`config.mk`:
```
export PLATFORM = ihp-sg13g2
export DESIGN_NAME = bin2bcd_arb
export DESIGN_NICKNAME = d
export VERILOG_FILES = /design/src/rtl/bin2bcd_arb.sv
export SDC_FILE = /design/constraint.sdc
export NUM_CORES = 1
export LEC_CHECK = 0
export BUFFER_PORTS_ARGS = -buffer_cell sg13g2_buf_4
export CORE_ASPECT_RATIO = 0.8
export CORE_MARGIN = 20
export CORE_UTILIZATION = 40
export CTS_CLUSTER_DIAMETER = 200
export DETAILED_ROUTE_END_ITERATION = 7
export PLACE_DENSITY_LB_ADDON = 0.08
export SYNTH_ARGS = -nofsm -noshare
export SYNTH_HDL_FRONTEND = slang
export SYNTH_SLANG_ARGS = --single-unit
```
`constraint.sdc`:
```
create_clock -name Clock -period 2 [get_ports Clock]
set_input_delay 0.4 -clock Clock [delete_from_list [all_inputs] [get_ports Clock]]
set_output_delay 0.4 -clock Clock [all_outputs]
set_load 0.02 [all_outputs]
```
`src/rtl/bin2bcd_arb.sv`:
```
// Round-robin arbiter that shares one binary-to-BCD converter among NREQ requesters.
// Optional feature: define BIN2BCD_ARB_TIMEOUT_EN to enable the WAIT-state timeout.
module bin2bcd_arb #(
  parameter int NREQ    = 4,
  parameter int TIMEOUT = 32
) (
  input  logic              Clock,
  input  logic              Rst_,
  input  logic [NREQ-1:0]   Req,
  input  logic [8*NREQ-1:0] Bin,
  output logic [NREQ-1:0]   Ack,
  output logic [11:0]       Bcd_out,
  output logic              Busy,
  output logic              Err,
  output logic              conv_Start,
  output logic [7:0]        conv_Bin,
  input  logic              conv_Done,
  input  logic [11:0]       conv_Bcd
);

  localparam int IW = (NREQ > 1) ? $clog2(NREQ) : 1;

  typedef enum logic [1:0] {S_IDLE, S_ISSUE, S_WAIT, S_DELIVER} state_t;

  state_t            state_q;
  logic [IW-1:0]     ptr_q;
  logic [IW-1:0]     gnt_q;
  logic [7:0]        opnd_q;
  logic [11:0]       res_q;
  logic [NREQ-1:0]   ack_q;
  logic              start_q;

  logic              win_vld;
  logic [IW-1:0]     win_idx;
  logic [IW:0]       scan_idx;

`ifdef BIN2BCD_ARB_TIMEOUT_EN
  localparam int CW = $clog2(TIMEOUT + 1);
  logic [CW-1:0]     cnt_q;
  logic              err_q;
  assign Err = err_q;
`else
  assign Err = 1'b0;
`endif

  // Scan downward so the last hit is the one closest above the pointer.
  // NOTE: every variable written here gets a default first, otherwise a latch is inferred.
  always_comb begin
    win_vld  = 1'b0;
    win_idx  = '0;
    scan_idx = '0;
    for (int k = NREQ - 1; k >= 0; k--) begin
      scan_idx = {1'b0, ptr_q} + (IW+1)'(k);
      if (scan_idx >= (IW+1)'(NREQ)) scan_idx = scan_idx - (IW+1)'(NREQ);
      if (Req[scan_idx[IW-1:0]]) begin
        win_vld = 1'b1;
        win_idx = scan_idx[IW-1:0];
      end
    end
  end

  // NOTE: sequential state uses non-blocking assignments so all registers update together.
  always_ff @(posedge Clock or negedge Rst_) begin
    if (!Rst_) begin
      state_q <= S_IDLE;
      ptr_q   <= '0;
      gnt_q   <= '0;
      opnd_q  <= 8'h00;
      res_q   <= 12'h000;
      ack_q   <= '0;
      start_q <= 1'b0;
`ifdef BIN2BCD_ARB_TIMEOUT_EN
      cnt_q   <= '0;
      err_q   <= 1'b0;
`endif
    end else begin
      start_q <= 1'b0;
      ack_q   <= '0;
`ifdef BIN2BCD_ARB_TIMEOUT_EN
      err_q   <= 1'b0;
`endif
      case (state_q)
        S_IDLE: begin
          if (win_vld) begin
            gnt_q   <= win_idx;
            opnd_q  <= Bin[8*win_idx +: 8];
            start_q <= 1'b1;
            state_q <= S_ISSUE;
          end
        end
        S_ISSUE: begin
`ifdef BIN2BCD_ARB_TIMEOUT_EN
          cnt_q   <= '0;
`endif
          state_q <= S_WAIT;
        end
        S_WAIT: begin
          if (conv_Done) begin
            res_q   <= conv_Bcd;
            ack_q   <= {{(NREQ-1){1'b0}}, 1'b1} << gnt_q;
            state_q <= S_DELIVER;
          end
`ifdef BIN2BCD_ARB_TIMEOUT_EN
          else if (cnt_q == CW'(TIMEOUT - 1)) begin
            res_q   <= 12'hFFF;
            err_q   <= 1'b1;
            ack_q   <= {{(NREQ-1){1'b0}}, 1'b1} << gnt_q;
            state_q <= S_DELIVER;
          end else begin
            cnt_q   <= cnt_q + 1'b1;
          end
`endif
        end
        S_DELIVER: begin
          ptr_q   <= (gnt_q == IW'(NREQ - 1)) ? '0 : gnt_q + 1'b1;
          state_q <= S_IDLE;
        end
        default: state_q <= S_IDLE;
      endcase
    end
  end

  assign Ack        = ack_q;
  assign Bcd_out    = res_q;
  assign Busy       = (state_q != S_IDLE);
  assign conv_Start = start_q;
  assign conv_Bin   = opnd_q;

endmodule

```
* Word-level counts from Yosys, hierarchy flattened
Cells that the tools add are included.
** Storage, ports and cells
- Bits of input ports :: 51
- Output and inout port bits :: 27
- Logic and storage cells :: 64
- Register bits after elaboration :: 31
** Cells by class
- Mux-type cells :: 28
- Reductions and logical operators :: 5
- Eq/ne operators :: 6
- Magnitude comparators :: 8
- Shift-type cells :: 2
- Add/subtract/negate cells :: 8
** Operators with widths (count)
- $shiftx 32x6->8 :: 1
- $mux 2 :: 11
- $lt 2x3->1 const B :: 4
- $mux 1 :: 10
- $ge 3x3->1 const B :: 3
- $bmux 1 s2 :: 4
- $mux 4 :: 2
- $pmux 2 s4 :: 1
- $sub 2x1->2 const B :: 4
- $add 2x2->3 const B :: 2
- $eq 2x2->1 const B :: 3
- $reduce_and 2->1 :: 3
- $ne 2x2->1 const B :: 2
- $shl 1x2->4 const A :: 1
- $add 2x1->3 const B :: 1
- $ge 2x3->1 const B :: 1
- $add 2x1->2 const B :: 1
- $eq 2x1->1 const B :: 1
- $logic_not 2->1 :: 1
- $reduce_bool 2->1 :: 1

* Logic depth before layout (Yosys ltp)
Gate-level depths: netlist (run 1).
- Word-level depth :: 11
- Mapped depth :: 8

* Worst setup path before layout (run 1)
OpenSTA, ideal clock, no wires.
- Kind :: input -> register
- Start point :: input port Req[1]
- End point :: register opnd_q[1] (netlist: conv_Bin[1])
- Data arrival time :: 1.093 ns
- Path slack :: 0.775 ns
- Buffers on the path :: 3
- Stages on the path :: 8
- Data required time :: 1.868 ns
- Cell sequence :: mux2_1 > buf_8 > nand2b_2 > buf_8 > and3_1 > buf_8 > nand4_1 > nand4_1
** Between the ends
- Longest elaborated chain between the ends :: 7
- Elaborated cells on any way between the ends :: 18
** RTL lines
- from (decl) :: line 9 : input logic [NREQ-1:0] Req,
- $bmux 1 s2 :: line 55 : if (Req[scan_idx[IW-1:0]]) begin
- $mux 1 (not written as such) :: line 55
- $mux 2 or $mux 1 (tied branches) (4 in series) :: line 55
- $shiftx 32x6->8 or $reduce_and 2->1 (tied branches)
- to (signal assigned) :: line 86 : opnd_q <= Bin[8*win_idx +: 8];
- to (decl) :: line 28 : logic [7:0] opnd_q;
Several ways; a longest one is shown, not always the timed one. The select of a mux whose other input is x is not followed.
A chain may end at the register's enable or synchronous reset.

* Worst setup path in the final report (run 1)
- Start point :: input port Req[2]
- End point :: register opnd_q[7] (netlist: conv_Bin[7])
The elaborated chain is that of the path after synthesis.

==> flow_summary.toml, run 1 <==
[outcome]
status = "completed"

[power]
p_leak_nw = 226
p_sw_share_pct = 29.0
power_frac_comb_pct = 39.1
ir_worst_vdd_uv = 7770
switchingPower_uw = 782
p_int_mw = 1.92
p_clk_share_pct = 11.2
p_seq_share_pct = 49.7
power.density_nw_per_um2 = 625

[yosys]
ys_types = 26
seq_area_frac_synth_pct = 48.2
syn_nets = 228
ys_warn_count = 1
ys_ff_latch = 31
postSynthAreaPerCell_um2 = 17.8
synth-main-ff-cell = "dfrbpq_1"
synth.cell_area_um2 = 3150
synth_cells = 177

[placed_design]
gp_congestion = 0.546
post_dp_cell_area_um2 = 4180
port_buffers = 76
hpwl_mm = 6.04

[clock_network]
clkTransAtPathRegs_ns = 0.04
cts_made_buffers = 9
clk_latency_ns = 0.21
cts-htree-levels = 3
clockBufferDepth = 2
cts.sinks = 31
cts_setup_buffers = 0
clockRootBuffer = "buf_4"
cts_resized = 0
cts_hold_buf = 0
cts_tree = "built"

[routing]
drc_errors = 0
detail-route-antenna-nets = 0
drt_iter0_drc = 56
wl_mm = 7.12
dr.pass1.iters = 4
via_per_inst = 5.79
wl_per_cell_um = 26.6
vias = 1552
route.metal3.wl_mm = 3.51
wl_metal4_um = 56
wl_metal2_mm = 3.55

[layout]
final_common_cell = "buf_4"
fillCellCount = 420
layout-drive-gt1-share_pct = 33.6
area_growth_syn_to_layout_pct = 37.0
final_cell_mix = "buf_4, nand4_1, dfrbpq_1"
multi_input_comb_area_um2 = 1380
final_area_um2 = 4320
post-route-util_pct = 57.7
fin_nets = 320
insertedDiodeCount = 0
seqCellArea_um2 = 1520

[grt]
grt_pass1_vias = 1772
gr-total-overflow = 0
grt_pass1_wl_mm = 11.4
grt_max_degree = 9
grt_usage_pct = 6.24
antenna_found_initial = 0

[worst_setup_path]
arrival_ns = 1.37
path_buf_inv = 3
cp-end-kind = "register"
slowest_delay_ns = 0.17
critical_path_peak_fanout = 8
path_class = "in -> reg"
cp.required_ns = 2.09
path_delay_family = "simple AND/OR/NAND/NOR gates"
crit_slowest_cell = "nand2b_2"
crit_chain = "buf_4, nor2b_1, a221oi_1, nand2b_2, buf_1, buf_1, nand4_1, nand4_1"
cp-start-kind = "primary input"

[floorplanning]
rows = 20
pin_count = 78
die_w_um = 139
die-area_um2 = 16600
core_area_um2 = 7480
die_h_um = 119
initial_core_util_pct = 42.2
num_tap_cells = 0

[hold_path]
min_path_type = "reg -> reg"

[sta]
timing.final.hold_violations = 0
period_share_pct = 64.0
fin_tns_setup_ns = 0
fin_skew_ns = 0.00260
fmax_mhz = 781
drv_fanout = 0
relSlewSlack_pct = 86.8
setup_viol = 0
rsz0062_at_grt = "false"
tightest_slew_ns = 0.332
final_max_slew_viol_count = 0
finalCriticalPeriod_ns = 1.28

[run]
maxCapViolations = 0
-- worst paths after layout --
path	start	end	slack, ns	cells past startpoint
worst max-delay path	Req[2]	conv_Bin[7]$_DFFE_PN0P_	0.72	8
worst min-delay path	state_q[0]$_DFFE_PN0P_	state_q[1]$_DFFE_PN0P_	0.29	1
worst max register to register	state_q[1]$_DFFE_PN0P_	conv_Bin[7]$_DFFE_PN0P_	0.75	7
worst min register to register	state_q[0]$_DFFE_PN0P_	state_q[1]$_DFFE_PN0P_	0.29	1
max in group asynchronous	Rst_	Ack[1]$_DFF_PN0_	1.19	3
min in group asynchronous	Rst_	Bcd_out[6]$_DFFE_PN0P_	0.39	1
-- sequential cells by signal (all words and copies together) (netlist names) --
| register | flops |
|---|---|
| Bcd_out | 12 |
| conv_Bin | 8 |
| Ack | 4 |
| gnt_q | 2 |
| ptr_q | 2 |
| state_q | 2 |
| conv_Start | 1 |
-- layer usage --
metal	part of all wire (%)	GRT usage, %	vias to the layer above
Metal4	0.79	0	0
Metal5	0	0	-
Metal3	49	11.2	19
Metal2	50	14.1	679
Metal1	-	-	854
-- power by group through the flow --
stage / sequential [mW] / clock [mW] / combinational [mW]
6_report: 1.34 / 0.302 / 1.06
5_1_grt: 1.37 / 0.336 / 1.17
4_1_cts: 1.35 / 0.312 / 1.07
3_5_place_dp: 1.35 / 0 / 1.07
3_3_place_gp: 1.36 / 0 / 1.06
2_1_floorplan: 1.45 / 0 / 0.576
-- cell usage after synthesis, types with 2 or more instances --
cell | instances | area share (%)
nand4_1 | 32 | 11
dfrbpq_1 | 31 | 48
nand2_1 | 20 | 4.6
mux2_1 | 13 | 7.5
nor2b_1 | 10 | 2.9
a21o_1 | 9 | 3.6
a221oi_1 | 9 | 4.1
nor2_1 | 9 | 2.1
buf_8 | 6 | 4.5
buf_1 | 5 | 1.2
inv_1 | 4 | 0.69
nor3_1 | 4 | 1.2
o21ai_1 | 4 | 1.2
buf_2 | 3 | 0.86
a21oi_1 | 2 | 0.58
nand2_2 | 2 | 0.69
nand2b_2 | 2 | 0.92
nand3b_1 | 2 | 0.81
or2_1 | 2 | 0.58
xor2_1 | 2 | 0.92
-- kinds of logic after synthesis --
kind of cell | Yosys count | synth area share (%)
other cells | 1 | 0.230
compound gates | 24 | 9.50
mux | 13 | 7.48
flops | 31 | 48.2
simple gates | 86 | 25.8
xor+xnor | 2 | 0.921
buf+inv | 20 | 7.89
-- stage by stage --
step	power [mW]	std cells	hold WS (ns)	setup slack, ns
finish	2.70	268	0.293	0.719
global placement	2.42	258	0.280	0.515
floorplan	2.02	177	0.267	0.775
CTS	2.73	268	0.291	0.727
global route	2.87	268	0.304	0.612
detailed placement	2.42	258	0.283	0.496
-- final cells by class --
type                       instances  area share (%)
sequential                        31            35.2
timing repair buffer              96            28.9
multi-input combinational        125            31.9
tie                                1           0.168
inverter                           5           0.673
clock buffer                       9            3.03
clock inverter                     1           0.126
(Power assumes the default switching activity.)
==> inputs of run 2 (changes only) <==
Settings changed: ABC_AREA set to 1.
Clock period 2 ns to 1.1 ns, I/O delays scaled along.
==> flow_summary.toml, run 2 <==
[outcome]
status = "finished with violations"
violations = "setup timing"

[floorplanning]
die_h_um = 119
num_tap_cells = 0
die-area_um2 = 16600
initial_core_util_pct = 42.1
die_w_um = 139
rows = 20
pin_count = 78
core_area_um2 = 7480

[worst_setup_path]
cp-end-kind = "register"
path_buf_inv = 3
crit_chain = "buf_8, inv_8, nand2_2, nand2_2, nor2_2, nor2_2, nand2_2, nand3_1, nand2_2, buf_4, nand2b_1, nand3_1, nand3_1"
cpMostUsedCell = "nand2_2"
path_class = "reg -> reg"
path_delay_family = "simple AND/OR/NAND/NOR gates"
cp.required_ns = 1.20
arrival_ns = 1.33
slowest_delay_ns = 0.20
critical_path_peak_fanout = 8
crit_slowest_cell = "dfrbpq_2"
cp-start-kind = "register"

[layout]
stdcell_count = 327
post-route-util_pct = 64.3
final_common_cell = "buf_4"
multi_input_comb_area_um2 = 1440
insertedDiodeCount = 0
seqCellArea_um2 = 1520
area_growth_syn_to_layout_pct = 52.9
final_cell_mix = "buf_4, dfrbpq_1, buf_1"
final_area_um2 = 4810
fin_nets = 373
largest_reg_flops = 12
layout-drive-gt1-share_pct = 43.1
fillCellCount = 403

[clock_network]
clockRootBuffer = "buf_4"
cts.sinks = 31
cts_tree = "built"
cts-htree-levels = 3
clk_latency_ns = 0.22
clkTransAtPathRegs_ns = 0.04
clockBufferDepth = 2
cts_made_buffers = 9

[yosys]
synth_cells = 201
synth_area_leaders = "dfrbpq_1, nand3_1, nand2_1, mux2_1, nand2b_1"
seq_area_frac_synth_pct = 48.3
synth.mux.area_fraction_pct = 6.92
synth_top_area_share_pct = 48.3
ys_types = 25
postSynthAreaPerCell_um2 = 15.6
synth_simple_gate_area_share_pct = 33.9
ys_ff_latch = 31
synth-compound-area-share_pct = 1.44
synth_xor_area_share_pct = 1.38
ys_warn_count = 1
synthTopCellsByCount = "nand2_1, dfrbpq_1, nand3_1"
yosys.area.top_type = "dfrbpq_1"
syn_nets = 252
synth_comb_area_leader = "simple AND/OR/NAND/NOR gates"
synth.cell_area_um2 = 3140
synth_most_common_cell = "nand2_1"
synth-main-ff-cell = "dfrbpq_1"

[sta]
setup_viol = 10
fmax_mhz = 814
fin_tns_setup_ns = -1.08
relSlewSlack_pct = 91.4
drv_fanout = 0
final_max_slew_viol_count = 0
hold-worst-slack_ns = 0.186
timing.final.hold_violations = 0
period_share_pct = 112
finalCriticalPeriod_ns = 1.23
setup_ws_ns = -0.129
rsz0062_at_grt = "true"
tightest_slew_ns = 0.215
fin_skew_ns = 0.00522

[routing]
via_per_inst = 4.78
wl_per_cell_um = 21.8
vias = 1563
detail-route-antenna-nets = 0
dr.pass1.iters = 4
drt_iter0_drc = 68
wl_mm = 7.12
drc_errors = 0

[power]
p_leak_nw = 205
p_clk_share_pct = 9.9
power_frac_comb_pct = 52.3
p_int_mw = 4.39
power.density_nw_per_um2 = 1350
ir_worst_vdd_uv = 9900
p_sw_share_pct = 32.6
switchingPower_mw = 2.12
p_seq_share_pct = 37.8

[grt]
grt_usage_pct = 6.26
grt_max_degree = 9
gr-total-overflow = 0
grt_pass1_vias = 1732
grt_pass1_wl_mm = 11.4
antenna_found_initial = 0

[run]
maxCapViolations = 0

[placed_design]
port_buffers = 76
post_dp_cell_area_um2 = 4450
gp_congestion = 0.562
numPlacedInstances = 307
hpwl_mm = 5.99

[hold_path]
min_path_type = "in -> reg"
==> run 2: path summary, 6_finish.rpt <==
path | startpoint | to | slack [ns] | depth (start not counted)
worst max-delay path | ptr_q[0]$_DFFE_PN0P_ | conv_Bin[6]$_DFFE_PN0P_ | -0.13 | 13
worst min-delay path | conv_Bcd[3] | Bcd_out[3]$_DFFE_PN0P_ | 0.19 | 2
worst max register to register | ptr_q[0]$_DFFE_PN0P_ | conv_Bin[6]$_DFFE_PN0P_ | -0.13 | 13
worst min register to register | conv_Bin[5]$_DFFE_PN0P_ | conv_Bin[5]$_DFFE_PN0P_ | 0.30 | 2
max in group asynchronous | Rst_ | Ack[3]$_DFF_PN0_ | 0.63 | 2
min in group asynchronous | Rst_ | Bcd_out[10]$_DFFE_PN0P_ | 0.20 | 1
==> run 2: what timing repair did <==
item	4_1_cts	5_1_grt
setup buffers	5	0
setup endpoints to repair	12	12
gates resized for setup	25	9
hold buffers	0	0
pin swaps	8	4
==> run 2: kinds of logic (layout without fill, tap and decap cells) <==
kind of cell           count (synthesis)  count (layout)
buffers and inverters                 28             154
AND/OR/NAND/NOR                      121             121
flip-flops                            31              31
other                                  1               1
multiplexers                          12              12
XOR/XNOR                               3               3
AO/OA/AOI/OAI                          5               5
==> run 2: worst register-to-register path: cells and delay by family (launching register included) <==
kind / cells / stage delay [ns]
and+or+nand+nor: 10 / 0.67
DFF: 1 / 0.20
buffers and inverters: 3 / 0.26
==> run 2: metrics by stage <==
step	setup slack, ns	power, mW
after floorplan	-0.109	4.35
after global placement	-0.162	5.49
after detailed placement	-0.169	5.56
after CTS	-0.134	6.44
after global routing	-0.279	6.99
final	-0.129	6.51
==> run 2: power by group through the flow <==
stage	logic, mW	clock network [mW]	registers (mW)
after floorplan	1.69	0	2.66
after global placement	3.02	0	2.47
after detailed placement	3.07	0	2.48
after CTS	3.31	0.657	2.47
after global routing	3.78	0.708	2.51
final	3.41	0.642	2.46
==> run 2: cell type report <==
class                           count  area share [%]
Sequential cell                    31            31.6
Inverter                           21            2.91
Clock buffer                       15            3.62
Multi-Input combinational cell    141            29.9
Timing Repair Buffer              117            31.7
Clock inverter                      1           0.113
Tie cell                            1           0.151
==> run 2: metal layers <==
metal   routed length (um)  track usage (%)  vias up  part of all wire, %
Metal1                   -                -      909                    -
Metal2                4170             16.7      648                   59
Metal3                2910             9.38        6                   41
Metal4                  31                0        0                 0.44
Metal5                   0                0        -                    0
==> inputs of run 3 (changes only) <==
Clock period 1.1 ns to 1.35 ns, I/O delays scaled along.
==> flow_summary.toml, run 3 (synthesized netlist as in run 2, its figures left out) <==
[sta]
fin_skew_ns = 0.00346
period_share_pct = 93.0
setup_viol = 0
relSlewSlack_pct = 91.2
fin_tns_setup_ns = 0
fmax_mhz = 796
finalCriticalPeriod_ns = 1.26
setup_ws_ns = 0.0940
timing.final.hold_violations = 0
final_max_slew_viol_count = 0
drv_fanout = 0
tightest_slew_ns = 0.220
rsz0062_at_grt = "true"

[grt]
grt_pass1_vias = 1641
grt_usage_pct = 5.80
grt_max_degree = 9
grt_pass1_wl_mm = 10.6
gr-total-overflow = 0
antenna_found_initial = 0

[floorplanning]
core_area_um2 = 7480
die_h_um = 119
rows = 20
die-area_um2 = 16600
die_w_um = 139
pin_count = 78
num_tap_cells = 0
initial_core_util_pct = 42.1

[routing]
wl_per_cell_um = 22.0
drc_errors = 0
wl_mm = 6.67
via_per_inst = 4.90
vias = 1484
detail-route-antenna-nets = 0
dr.pass1.iters = 4
drt_iter0_drc = 36

[worst_setup_path]
cp.required_ns = 1.45
path_delay_family = "simple AND/OR/NAND/NOR gates"
arrival_ns = 1.35
crit_chain = "buf_8, inv_8, nand2_2, nand2_2, nand2_2, and2_1, nand2_1, nand2_2, nand2_2, buf_1, nand2b_1, nand3_1, nand2_1, nand2_1, nand2_1"
cp-start-kind = "register"
r2r-start = "ptr_q[0]$_DFFE_PN0P_"
cpMostUsedCell = "nand2_2"
rr_worst_depth = 15
path_class = "reg -> reg"
reg2reg_to = "conv_Bin[4]$_DFFE_PN0P_"
rrSetupSlack_ns = 0.09
cp-end-kind = "register"
crit_slowest_cell = "dfrbpq_2"
critical_path_peak_fanout = 8
slowest_delay_ns = 0.20
path_buf_inv = 3

[hold_path]
min_path_type = "in -> reg"
holdPathEnd = "Bcd_out[8]$_DFFE_PN0P_"
min_from = "conv_Bcd[8]"
hold_depth = 2

[placed_design]
port_buffers = 76
post_dp_cell_area_um2 = 4280
gp_congestion = 0.575
numPlacedInstances = 287
hpwl_mm = 5.68
dp_slack_ns = 0.00207

[layout]
final_cell_mix = "buf_4, nand2_1, dfrbpq_1, nand3_1, nand2b_1"
layout-drive-gt1-share_pct = 38.3
final_area_um2 = 4490
insertedDiodeCount = 0
largest_reg_flops = 12
area_growth_syn_to_layout_pct = 42.8
stdcell_count = 303
final_common_cell = "buf_4"
fin_nets = 355

[power]
ir_worst_vdd_uv = 10500
p_leak_nw = 219
power_frac_comb_pct = 49.2
p_int_mw = 3.25
p_sw_share_pct = 32.8
switchingPower_mw = 1.59
p_seq_share_pct = 41.6
power.density_nw_per_um2 = 1080
p_clk_share_pct = 9.2
p_total_mw = 4.83

[clock_network]
cts_hold_buf = 0
clkTransAtPathRegs_ns = 0.04
cts_tree = "built"
cts.sinks = 31
clockRootBuffer = "buf_4"
clockBufferDepth = 2
clk_latency_ns = 0.21
cts-htree-levels = 3
cts_made_buffers = 9

[run]
maxCapViolations = 0

[outcome]
status = "completed"
==> run 3: changes by cell type in the layout (fill, tap and decap cells not counted), sizes merged <==
cell,before,now
buf,132,108
==> run 3: per-layer routing <==
metal	up-vias	routed length [um]	track usage, %
Metal5	-	0	0
Metal4	0	5	0
Metal3	2	3030	9.53
Metal2	615	3640	14.3
Metal1	867	-	-
==> run 3: timing repair <==
action / CTS / global route
setup buffers: 0 / 6
resized for setup: 0 / 9
endpoints found under the setup margin: 0 / 8
==> run 3: cell type report <==
class                           instances  area (um^2)
Clock buffer                            9          131
Clock inverter                          1         5.44
Fill cell                             419         2980
Inverter                               21          131
Multi-Input combinational cell        141         1380
Sequential cell                        31         1520
Tie cell                                1         7.26
Timing Repair Buffer                   99         1310
==> run 3: stage by stage <==
step                      utilization, %  hold WS (ns)
after global routing                60.1         0.225
final                               60.1         0.247
after global placement              57.3         0.288
after CTS                           59.1         0.237
after floorplan                        -         0.275
after detailed placement            57.3         0.291
==> run 3: worst max path at each step <==
| stage | from | endpoint | depth (start not counted) | slack, ns |
|---|---|---|---|---|
| finish | ptr_q[0]$_DFFE_PN0P_ | conv_Bin[4]$_DFFE_PN0P_ | 15 | 0.09 |
| global placement | Req[2] | conv_Bin[5]$_DFFE_PN0P_ | 13 | 0.04 |
| CTS | ptr_q[0]$_DFFE_PN0P_ | conv_Bin[6]$_DFFE_PN0P_ | 13 | 0.03 |
| global route | ptr_q[0]$_DFFE_PN0P_ | conv_Bin[7]$_DFFE_PN0P_ | 13 | -0.05 |
| floorplan | ptr_q[0]$_DFFE_PN0P_ | conv_Bin[5]$_DFFE_PN0P_ | 15 | 0.11 |
| detailed placement | Req[2] | conv_Bin[2]$_DFFE_PN0P_ | 12 | 0.002 |
==> run 3: power groups by stage <==
stage / clock, mW / sequential [mW] / combinational (mW)
global route: 0.497 / 2.04 / 2.65
global placement: 0 / 2.02 / 2.30
CTS: 0.456 / 2.01 / 2.33
finish: 0.445 / 2.01 / 2.38
floorplan: 0 / 2.16 / 1.36
detailed placement: 0 / 2.02 / 2.32
